--- config.mk ---
export PLATFORM = ihp-sg13g2
export DESIGN_NAME = alu_serial_ctrl
export DESIGN_NICKNAME = d
export VERILOG_FILES = /design/src/rtl/alu_serial_ctrl.sv
export SDC_FILE = /design/constraint.sdc
export NUM_CORES = 1
export LEC_CHECK = 0
export BUFFER_PORTS_ARGS = -buffer_cell sg13g2_buf_2
export CAP_MARGIN = 10
export CORE_MARGIN = 22
export CORE_UTILIZATION = 40
export CTS_BUF_LIST = sg13g2_buf_8
export DETAILED_ROUTE_END_ITERATION = 6
export PLACE_DENSITY_LB_ADDON = 0.15
export SLEW_MARGIN = 15
export SYNTH_ARGS = -nofsm -noshare
export SYNTH_HDL_FRONTEND = slang
export SYNTH_SLANG_ARGS = --single-unit
--- constraint.sdc ---
create_clock -name clk -period 1 [get_ports clk]
set_input_delay 0.1 -clock clk [delete_from_list [all_inputs] [get_ports clk]]
set_output_delay 0.1 -clock clk [all_outputs]
set_load 0.005 [all_outputs]
--- src/rtl/alu_serial_ctrl.sv ---
// alu_serial_ctrl: bit-serial ADD/SUB/AND/OR sequencer with start/busy/done handshake.
// Define ALU_OVF_EN to add the registered two's-complement overflow flag ovf.
module alu_serial_ctrl #(
    parameter int WIDTH = 6,
    parameter int CNT_W = 3
) (
    input  logic             clk,
    input  logic             rst,
    input  logic             start,
    input  logic [1:0]       op,
    input  logic [WIDTH-1:0] a,
    input  logic [WIDTH-1:0] b,
    output logic             busy,
    output logic             done,
    output logic [WIDTH-1:0] result,
    output logic             carry,
`ifdef ALU_OVF_EN
    output logic             ovf,
`endif
    output logic             zero
);
    typedef enum logic [1:0] {IDLE, RUN, DONE} state_t;
    state_t state, state_d;
    logic [WIDTH-1:0] sa, sb, acc, acc_d;
    logic [CNT_W-1:0] cnt;
    logic [1:0] op_q;
    logic c, c_d, bit_s, last, load;
    // a start on the edge closing DONE is taken, so back-to-back ops issue every WIDTH+1 cycles
    always_comb begin
        bit_s = op_q[1] ? (op_q[0] ? sa[0] | sb[0] : sa[0] & sb[0]) : sa[0] ^ sb[0] ^ c;
        c_d = (sa[0] & sb[0]) | (c & (sa[0] ^ sb[0]));
        acc_d = {bit_s, acc[WIDTH-1:1]};
        last = cnt == CNT_W'(WIDTH - 1);
        load = start && state != RUN;
        state_d = state == RUN ? (last ? DONE : RUN) : (start ? RUN : IDLE);
        busy = state == RUN;
        done = state == DONE;
    end
    always_ff @(posedge clk) begin
        if (rst) begin
            state <= IDLE;
            sa <= '0;
            sb <= '0;
            acc <= '0;
            cnt <= '0;
            op_q <= '0;
            c <= 1'b0;
            result <= '0;
            carry <= 1'b0;
            zero <= 1'b0;
`ifdef ALU_OVF_EN
            ovf <= 1'b0;
`endif
        end else begin
            state <= state_d;
            if (load) begin
                sa <= a;
                sb <= op == 2'b01 ? ~b : b;
                c <= op == 2'b01;
                op_q <= op;
                cnt <= '0;
            end else if (state == RUN) begin
                sa <= sa >> 1;
                sb <= sb >> 1;
                acc <= acc_d;
                c <= c_d;
                cnt <= cnt + 1'b1;
                if (last) begin
                    result <= acc_d;
                    carry <= ~op_q[1] & c_d;
                    zero <= acc_d == '0;
`ifdef ALU_OVF_EN
                    ovf <= ~op_q[1] & (c ^ c_d);
`endif
                end
            end
        end
    end
endmodule

==> results of run 1 <==
cell usage after synthesis:
cell type and count:
dfrbpq_1 33, nand2_1 27, a21oi_1 25, nor2_1 19, nor2b_1 11, o21ai_1 11, nand3_1 8, nor3_1 8
mux2_1 7, buf_2 6, xor2_1 6, buf_1 5, and3_1 2, buf_4 2, inv_1 2, a21o_1 1
a221oi_1 1, inv_4 1, nand2b_1 1, nand3b_1 1, nand4_1 1, nor4_2 1, or4_1 1, tiehi 1
xnor2_1 1
cell families (layout without fill, tap and decap cells):
| kind of cell | after synthesis | count (layout) | synth area share (%) |
|---|---|---|---|
| mux | 7 | 7 | 4.20 |
| compound gates | 38 | 38 | 11.7 |
| buf+inv | 16 | 67 | 4.68 |
| simple gates | 80 | 80 | 22.3 |
| xor+xnor | 7 | 7 | 3.36 |
| flops | 33 | 33 | 53.5 |
| other cells | 1 | 33 | 0.240 |
cells in the final DEF, fill, tap and decap left out:
cell type and n:
nand2_1 27, o21ai_1 11, nor3_1 8, xnor2_1 1, nor2b_2 1, a21oi_1 25, nor2b_1 10, nand3_1 8
nand4_1 1, nand3b_1 1, a21o_1 1, nand2b_2 1, dfrbpq_1 33, and3_2 1, tiehi 33, inv_1 9
or4_1 1, nor2_1 19, inv_4 1, buf_8 10, nor4_2 1, xor2_1 6, and3_1 1, buf_2 28
mux2_1 7, a221oi_1 1, buf_1 19
critical path, cell delays in order (launching register included):
cell,delay (ns)
dfrbpq_1,0.21
nor2b_2,0.14
nand3_1,0.12
buf_1,0.10
nor4_2,0.11
a21o_1,0.12
routing by layer:
| metal | vias up | share of wire [%] |
|---|---|---|
| Metal2 | 571 | 57 |
| Metal4 | 0 | 0.60 |
| Metal3 | 7 | 42 |
| Metal1 | 767 | - |
| Metal5 | - | 0 |
state kept, by name (all words and copies together) (netlist names):
signal / flops
sb: 6
state: 2
op_q: 2
carry: 1
sa: 6
cnt: 3
zero: 1
acc: 5
c: 1
result: 6
timing repair:
action                     CTS  global route
setup endpoints to repair    5             9
pin swaps                    1             1
resized for setup            0             3
setup buffers                2             0
how the worst max path moves through the flow:
| stage | to | depth (start not counted) | start |
|---|---|---|---|
| 5_1_grt | c | 5 | state[1] |
| 4_1_cts | result[1] | 5 | cnt[0] |
| 2_1_floorplan | zero | 5 | cnt[0] |
| 3_5_place_dp | result[1] | 5 | cnt[0] |
| 3_3_place_gp | result[4] | 5 | cnt[0] |
| 6_report | zero | 5 | cnt[0] |
layout make-up:
| cell class | instances | area, sq um |
|---|---|---|
| tie cells | 33 | 240 |
| flip-flops and latches | 33 | 1620 |
| multi-input cells | 132 | 1260 |
| repair buffers | 48 | 415 |
| clock inverters | 7 | 38.1 |
| clock buffers | 9 | 212 |
| fillers | 448 | 3380 |
| inverters | 3 | 21.8 |
report_power, final:
part           internal (mW)  total, mW  switching (mW)
Combinational         0.0977      0.212           0.115
Clock                  0.680       1.06           0.384
Sequential              1.85       1.88          0.0269
==> metrics.yaml, run 1 <==
status: "completed"
avgSynthCellArea_sq_um: 16.6
place_inst: 247
wl_metal3_um: 2190
worst-path-max-fanout: 5
r2r_slack_ns: 0.08
powerDensity_nw_per_um2: 829
pre_cts_slack_ns: -0.00310
clockRootBuffer: "buf_8"
grt_pass1_vias: 1392
synth_top_area_share_pct: 53.5
cp-end-kind: "register"
row_count: 22
dieHeight_um: 131
maxCapViolCount: 0
min_from: "rst"
grt_use_metal4_pct: 0
cts_buffers: 9
io_buffers: 26
metal3_usage_pct: 6.47
ys_warn_count: 1
hold_viol_final: 0
ys_seq_elements: 33
synth.largest_area_cell: "dfrbpq_1"
worstPathRequired_ns: 1.05
drtIter0Drc: 60
hold_ws_ns: 0.0881
fp.coreArea_sq_um: 7190
synthTopCellsByArea: "dfrbpq_1 (54%), a21oi_1 (7.5%), nand2_1 (6.5%)"
gr-usage-all-layers_pct: 4.42
final_nets: 277
yosysUniqueCellTypes: 25
via_per_inst: 5.08
clk_latency_ns: 0.17
initial_core_util_pct: 42.0
timing.final.ws_setup_ns: 0.0818
seq_area_frac_synth_pct: 53.5
wl_metal2_um: 2970
dieArea_sq_um: 17100
setup_viol: 0
tap_cells: 0
finalNonFillerCells: 265
total_power_mw: 3.16
cts.clk_slew.worst_paths_ns: 0.03
grtUsagemetal2_pct: 11.9
clockBufferDepth: 2
wl_metal4_um: 31
drtAntennaViolNets: 0
syn-cell-area_sq_um: 3020
cts.htree.levels: 3
num_vias: 1345
fin_skew_ns: 0.00312
grt_pass1_wl_um: 8410
grt.busiest_layer: "Metal2"
min_period_over_period_pct: 91.8
reg2reg_from: "cnt[0]"
max_freq_mhz: 1090
maxSlewHeadroom_pct: 92.6
min_to: "cnt[0]"
cts_sinks: 33
tightest_slew_ns: 0.184
final.setup.tns_ns: 0
hold_depth: 2
wl_per_cell_um: 19.6
r2r_cells: 5
antenna_found_initial: 0
synth_cells: 182
leakage_nw: 222
cts_tree: "built"
grt_setup_unrepaired: "no"
dieWidth_um: 131
place_area_sq_um: 3530
layout-drive-gt1-share_pct: 16.2
grt_max_degree: 9
crit_type: "reg -> reg"
ir_worst_vdd_mv: 6.65
reg2reg_to: "zero"
hold_path.class: "in -> reg"
finalWirelength_um: 5190
drt_pass1_iterations: 4
gp_congestion: 0.507
area_growth_pct: 26.1
finish.instance_area_sq_um: 3810
cp-start-kind: "register"
dpl.hpwl_um: 3990
n_antenna_cell: 0
drv_slew: 0
drc_errors: 0
fin_util_pct: 53.0
drv_fanout: 0
overflow: 0
ios: 27
finalCriticalPeriod_ns: 0.918
hold_buffers: 0
arrival_ns: 0.97
Power figures use the tool's default switching activity.
==> inputs of run 2 (changes only) <==
--- a/config.mk
+++ b/config.mk
@@ -5,6 +5,7 @@
 export SDC_FILE = /design/constraint.sdc
 export NUM_CORES = 1
 export LEC_CHECK = 0
+export ABC_AREA = 1
 export BUFFER_PORTS_ARGS = -buffer_cell sg13g2_buf_2
 export CAP_MARGIN = 10
 export CORE_MARGIN = 22
==> metrics.yaml, run 2 <==
synth.largest_area_cell: "dfrbpq_1"
wl_metal3_um: 2060  # -6.1%
ys.flop_type: "dfrbpq_1"
row_count: 22  # unchanged
via_per_inst: 4.78  # -5.8%
gp_congestion: 0.474  # -6.4%
grt_pass1_vias: 1313  # -5.7%
reg2reg_from: "state[1]"
dieArea_sq_um: 16600  # -3.0%
drt_pass1_iterations: 4  # unchanged
ios: 27  # unchanged
drv_slew: 0  # unchanged
leakage_nw: 226  # +1.9%
yosysMostFrequentCell: "dfrbpq_1"
tap_cells: 0  # unchanged
setup_viol: 0  # unchanged
wl_metal4_um: 0  # -100%
final.setup.tns_ns: 0  # unchanged
grt_max_degree: 9  # unchanged
max_freq_mhz: 1090  # +0.21%
overflow: 0  # unchanged
fillCellCount: 415  # -7.4%
r2r_cells: 7  # +2
area_growth_pct: 27.2
timing.final.ws_setup_ns: 0.0837  # +0.00192 ns
min_period_over_period_pct: 91.6  # -0.19 points
drc_errors: 0  # unchanged
hold_viol_final: 0  # unchanged
largestRegisters: "result: 6 flops, sa: 6 flops, sb: 6 flops"
place_area_sq_um: 3420  # -3.3%
fin_skew_ns: 0.00118  # -0.00194 ns
ys_warn_count: 1  # unchanged
crit_type: "reg -> out"
syn-cell-area_sq_um: 2880  # -4.6%
cts.htree.levels: 3  # unchanged
fin_util_pct: 52.2  # -0.81 points
finalWirelength_um: 4630  # -11%
dieHeight_um: 129  # -1.5%
most-common-layout-cells: "dfrbpq_1 (33), tiehi (33), inv_1 (28), nand2_1 (28), buf_2 (27)"
finalCriticalPeriod_ns: 0.916  # -0.00192 ns
powerDensity_nw_per_um2: 861  # +3.9%
dpl.hpwl_um: 3710  # -6.9%
wl_metal2_um: 2570  # -13%
finish.instance_area_sq_um: 3670  # -3.7%
post-cts-setup-buffers: 0  # -2
cts_buffers: 9  # unchanged
ctsResizeCount: 0  # unchanged
grt_setup_unrepaired: "no"
clockBufferDepth: 2  # unchanged
layout-drive-gt1-share_pct: 18.6  # +2.4 points
cp-start-kind: "register"
cts_sinks: 33  # unchanged
hold_depth: 3  # +1
gr-usage-all-layers_pct: 4.37  # -0.047 points
ys_seq_elements: 33  # unchanged
yosysUniqueCellTypes: 24  # -4.0%
seq_area_frac_synth_pct: 56.1  # +2.6 points
drtIter0Drc: 45  # -25%
drtAntennaViolNets: 0  # unchanged
synth_common_cells: "dfrbpq_1 (33), nand2_1 (28), inv_1 (21)"
min_from: "op[0]"
synth_cells: 178  # -2.2%
cts_tree: "built"
cts.clk_slew.worst_paths_ns: 0.03  # about the same
antenna_found_initial: 0  # unchanged
multiInputGateArea_sq_um: 1040  # -18%
synthTopCellsByArea: "dfrbpq_1 (56%), nand2_1 (7.0%), a21oi_1 (5.7%)"
maxSlewHeadroom_pct: 91.9  # -0.76 points
dieWidth_um: 129  # -1.5%
avgSynthCellArea_sq_um: 16.2  # -2.4%
min_to: "op_q[0]"
final-seq-area_sq_um: 1620  # unchanged
num_vias: 1233  # -8.3%
io_buffers: 26  # unchanged
hold_ws_ns: 0.102  # +0.0135 ns
worst-path-max-fanout: 8  # +3
clk_latency_ns: 0.17  # about the same
maxCapViolCount: 0  # unchanged
arrival_ns: 0.82  # -0.15 ns
pre_cts_slack_ns: 0.0813  # +0.0844 ns
hold_path.class: "in -> reg"
ir_worst_vdd_mv: 8.68  # +31%
synth_top_area_share_pct: 56.1  # +2.6 points
fp.coreArea_sq_um: 7030  # -2.2%
reg2reg_to: "carry"
tightest_slew_ns: 0.203  # +0.0192 ns
hold_buffers: 0  # unchanged
n_antenna_cell: 0  # unchanged
drv_fanout: 0  # unchanged
status: "completed"
wl_per_cell_um: 17.9  # -8.4%
cp-end-kind: "primary output"
initial_core_util_pct: 41.0  # -1.0 points
r2r_slack_ns: 0.09  # about the same
clockRootBuffer: "buf_8"
final_nets: 270  # -2.5%
grt_pass1_wl_um: 7620  # -9.4%
worstPathRequired_ns: 0.90  # -0.15 ns
run 2: area by class of cell:
type	count	area share [%]
Multi-Input combinational cell	113	28.4
Tie cell	33	6.53
Inverter	24	3.81
Clock buffer	9	5.79
Timing Repair Buffer	39	10.4
Sequential cell	33	44.1
Clock inverter	7	1.04
run 2: kinds of logic (layout without fill, tap and decap cells):
kind of cell    count (synthesis)  in the layout  share of synthesized area, %
other cells                     1             33                         0.252
simple gates                   63             63                          17.7
buf+inv                        31             79                          7.62
compound gates                 42             42                          14.3
xor+xnor                        8              8                          4.03
flops                          33             33                          56.1
run 2: worst max-delay path: stages, from the launching register on:
cell	delay [ns]
dfrbpq_1	0.20
inv_1	0.05
nor2_2	0.07
buf_2	0.15
buf_8	0.11
buf_2	0.07
run 2: worst max path at each step:
stage | startpoint | endpoint | slack [ns] | depth (start not counted)
5_1_grt | state[1] | carry | 0.005 | 7
3_5_place_dp | state[1] | carry | 0.08 | 7
2_1_floorplan | state[1] | carry | 0.18 | 8
4_1_cts | state[0] | busy | 0.07 | 5
6_report | state[0] | busy | 0.08 | 5
3_3_place_gp | state[1] | carry | 0.09 | 7
run 2: routing by layer:
| layer | up-vias | track usage [%] | part of all wire [%] |
|---|---|---|---|
| Metal1 | 726 | - | - |
| Metal2 | 507 | 11.0 | 56 |
| Metal3 | 0 | 6.97 | 44 |
| Metal4 | 0 | 0 | 0 |
| Metal5 | - | 0 | 0 |
run 2: through the flow:
stage / total power [mW] / cells
after CTS: 3.19 / 258
after global placement: 2.10 / 242
after global routing: 3.28 / 258
after floorplan: 2.03 / 210
after detailed placement: 2.10 / 242
final: 3.16 / 258
run 2: power by group:
part	switching (mW)	internal [mW]
Sequential	0.0233	1.86
Clock	0.388	0.680
Combinational	0.115	0.0892
==> inputs of run 3 (changes only) <==
--- a/config.mk
+++ b/config.mk
@@ -12,7 +12,6 @@
 export CORE_UTILIZATION = 40
 export CTS_BUF_LIST = sg13g2_buf_8
 export DETAILED_ROUTE_END_ITERATION = 6
-export PLACE_DENSITY_LB_ADDON = 0.15
 export SLEW_MARGIN = 15
 export SYNTH_ARGS = -nofsm -noshare
 export SYNTH_HDL_FRONTEND = slang
==> metrics.yaml, run 3 (synthesized netlist as in run 2, its figures left out) <==
status: "completed"
cts_tree: "built"
wl_per_cell_um: 18.9  # +5.5%
fin_skew_ns: 0.00133  # +0.000151 ns
post-cts-setup-buffers: 0  # unchanged
overflow: 0  # unchanged
r2r_slack_ns: 0.11  # +0.02 ns
most-common-layout-cells: "dfrbpq_1 (33), tiehi (33), inv_1 (28), nand2_1 (28), buf_2 (28)"
leakage_nw: 221  # -1.9%
reg2reg_from: "state[0]"
drv_slew: 0  # unchanged
drtAntennaViolNets: 0  # unchanged
fin_util_pct: 51.8  # -0.44 points
ir_worst_vdd_mv: 9.75  # +12%
ios: 27  # unchanged
min_from: "op[0]"
gr-usage-all-layers_pct: 4.61  # +0.24 points
crit_type: "reg -> reg"
arrival_ns: 0.93  # +0.11 ns
setup_viol: 0  # unchanged
cts_buffers: 9  # unchanged
initial_core_util_pct: 41.0  # unchanged
num_vias: 1243  # +0.81%
timing.critical_path.mode_cell: "buf_2"
final.setup.tns_ns: 0  # unchanged
pre_cts_slack_ns: 0.114  # +0.0332 ns
dieHeight_um: 129  # unchanged
critPathMaxStageDelay_ns: 0.21  # about the same
hold_path.class: "in -> reg"
gp_congestion: 0.477  # +0.49%
hold_viol_final: 0  # unchanged
via_per_inst: 4.84  # +1.2%
grt_pass1_vias: 1446  # +10%
cts.htree.levels: 3  # unchanged
clk_latency_ns: 0.17  # about the same
fp.coreArea_sq_um: 7030  # unchanged
layout-drive-gt1-share_pct: 18.7  # +0.072 points
maxSlewHeadroom_pct: 92.9  # +0.97 points
largestRegisters: "result: 6 flops, sa: 6 flops, sb: 6 flops"
tightest_slew_ns: 0.179  # -0.0243 ns
reg2reg_to: "sb[0]"
io_buffers: 26  # unchanged
grt_max_degree: 9  # unchanged
antenna_found_initial: 0  # unchanged
maxCapViolCount: 0  # unchanged
drv_fanout: 0  # unchanged
timing.final.ws_setup_ns: 0.107  # +0.0238 ns
r2r_cells: 6  # -1
area_growth_pct: 26.1
powerDensity_nw_per_um2: 864  # +0.41%
slowest_stage: "dfrbpq_1"
cp-end-kind: "register"
tap_cells: 0  # unchanged
row_count: 22  # unchanged
drt_pass1_iterations: 2  # -2
n_antenna_cell: 0  # unchanged
dieWidth_um: 129  # unchanged
cp_cell_sequence: "inv_1, nor2_2, buf_2, buf_2, a22oi_1, a21oi_1"
cts.clk_slew.worst_paths_ns: 0.03  # about the same
min_to: "op_q[0]"
drtIter0Drc: 57  # +27%
min_period_over_period_pct: 89.3  # -2.4 points
max_freq_mhz: 1120  # +2.7%
drc_errors: 0  # unchanged
finalCriticalPeriod_ns: 0.893  # -0.0238 ns
cp-start-kind: "register"
finalWirelength_um: 4870  # +5.1%
clockBufferDepth: 2  # unchanged
ctsResizeCount: 0  # unchanged
hold_depth: 3  # unchanged
total_power_mw: 3.14  # -0.44%
grt_pass1_wl_um: 8140  # +6.8%
final_nets: 269  # -0.37%
cts_sinks: 33  # unchanged
dpl.hpwl_um: 3770  # +1.7%
worstPathRequired_ns: 1.04  # +0.14 ns
grt_setup_unrepaired: "no"
dieArea_sq_um: 16600  # unchanged
hold_buffers: 0  # unchanged
clockRootBuffer: "buf_8"
worst-path-max-fanout: 8  # unchanged
==> run 3: changes by cell type in the layout (fill, tap and decap cells not counted) <==
cell,change
buf_1,-1
buf_8,-2
buf_4,+1
buf_2,+1
==> run 3: worst max path at each step <==
stage                         from     to  slack (ns)  depth (start not counted)
after floorplan           state[1]  carry        0.18                          8
after global placement    state[0]  sb[4]        0.13                          6
after detailed placement  state[1]  carry        0.11                          7
after CTS                 state[0]  sb[0]        0.10                          6
after global routing      state[1]  carry        0.02                          7
final                     state[0]  sb[0]        0.11                          6
==> run 3: worst max-delay path, delay by kind of cell, from the launching register on <==
family | cells | cell delay, ns
buf+inv | 3 | 0.33
flops | 1 | 0.21
compound gates | 2 | 0.16
simple gates | 1 | 0.06
==> run 3: through the flow <==
step | hold slack, ns | cells | cell area (sq um)
after global placement | 0.270 | 241 | 3390
final | 0.110 | 257 | 3640
after floorplan | 0.199 | 210 | 3120
after detailed placement | 0.284 | 241 | 3390
after global routing | 0.115 | 257 | 3640
after CTS | 0.103 | 257 | 3640
==> run 3: area by class of cell <==
cell class,count,area (sq um)
fill,447,3390
sequential,33,1620
multi-input combinational,113,1040
timing repair buffer,38,350
tie,33,240
clock buffer,9,212
inverter,24,140
clock inverter,7,38.1
==> run 3: per-layer routing <==
metal | vias to the layer above | wire [um] | GRT usage (%)
Metal1 | 728 | - | -
Metal2 | 509 | 2750 | 12.2
Metal3 | 6 | 2090 | 6.95
Metal4 | 0 | 20 | 0
Metal5 | - | 0 | 0
==> run 3: power by group <==
group          total [mW]  switching, mW  internal (mW)
clock                1.06          0.380          0.680
sequential           1.88         0.0229           1.86
combinational       0.199          0.117         0.0821
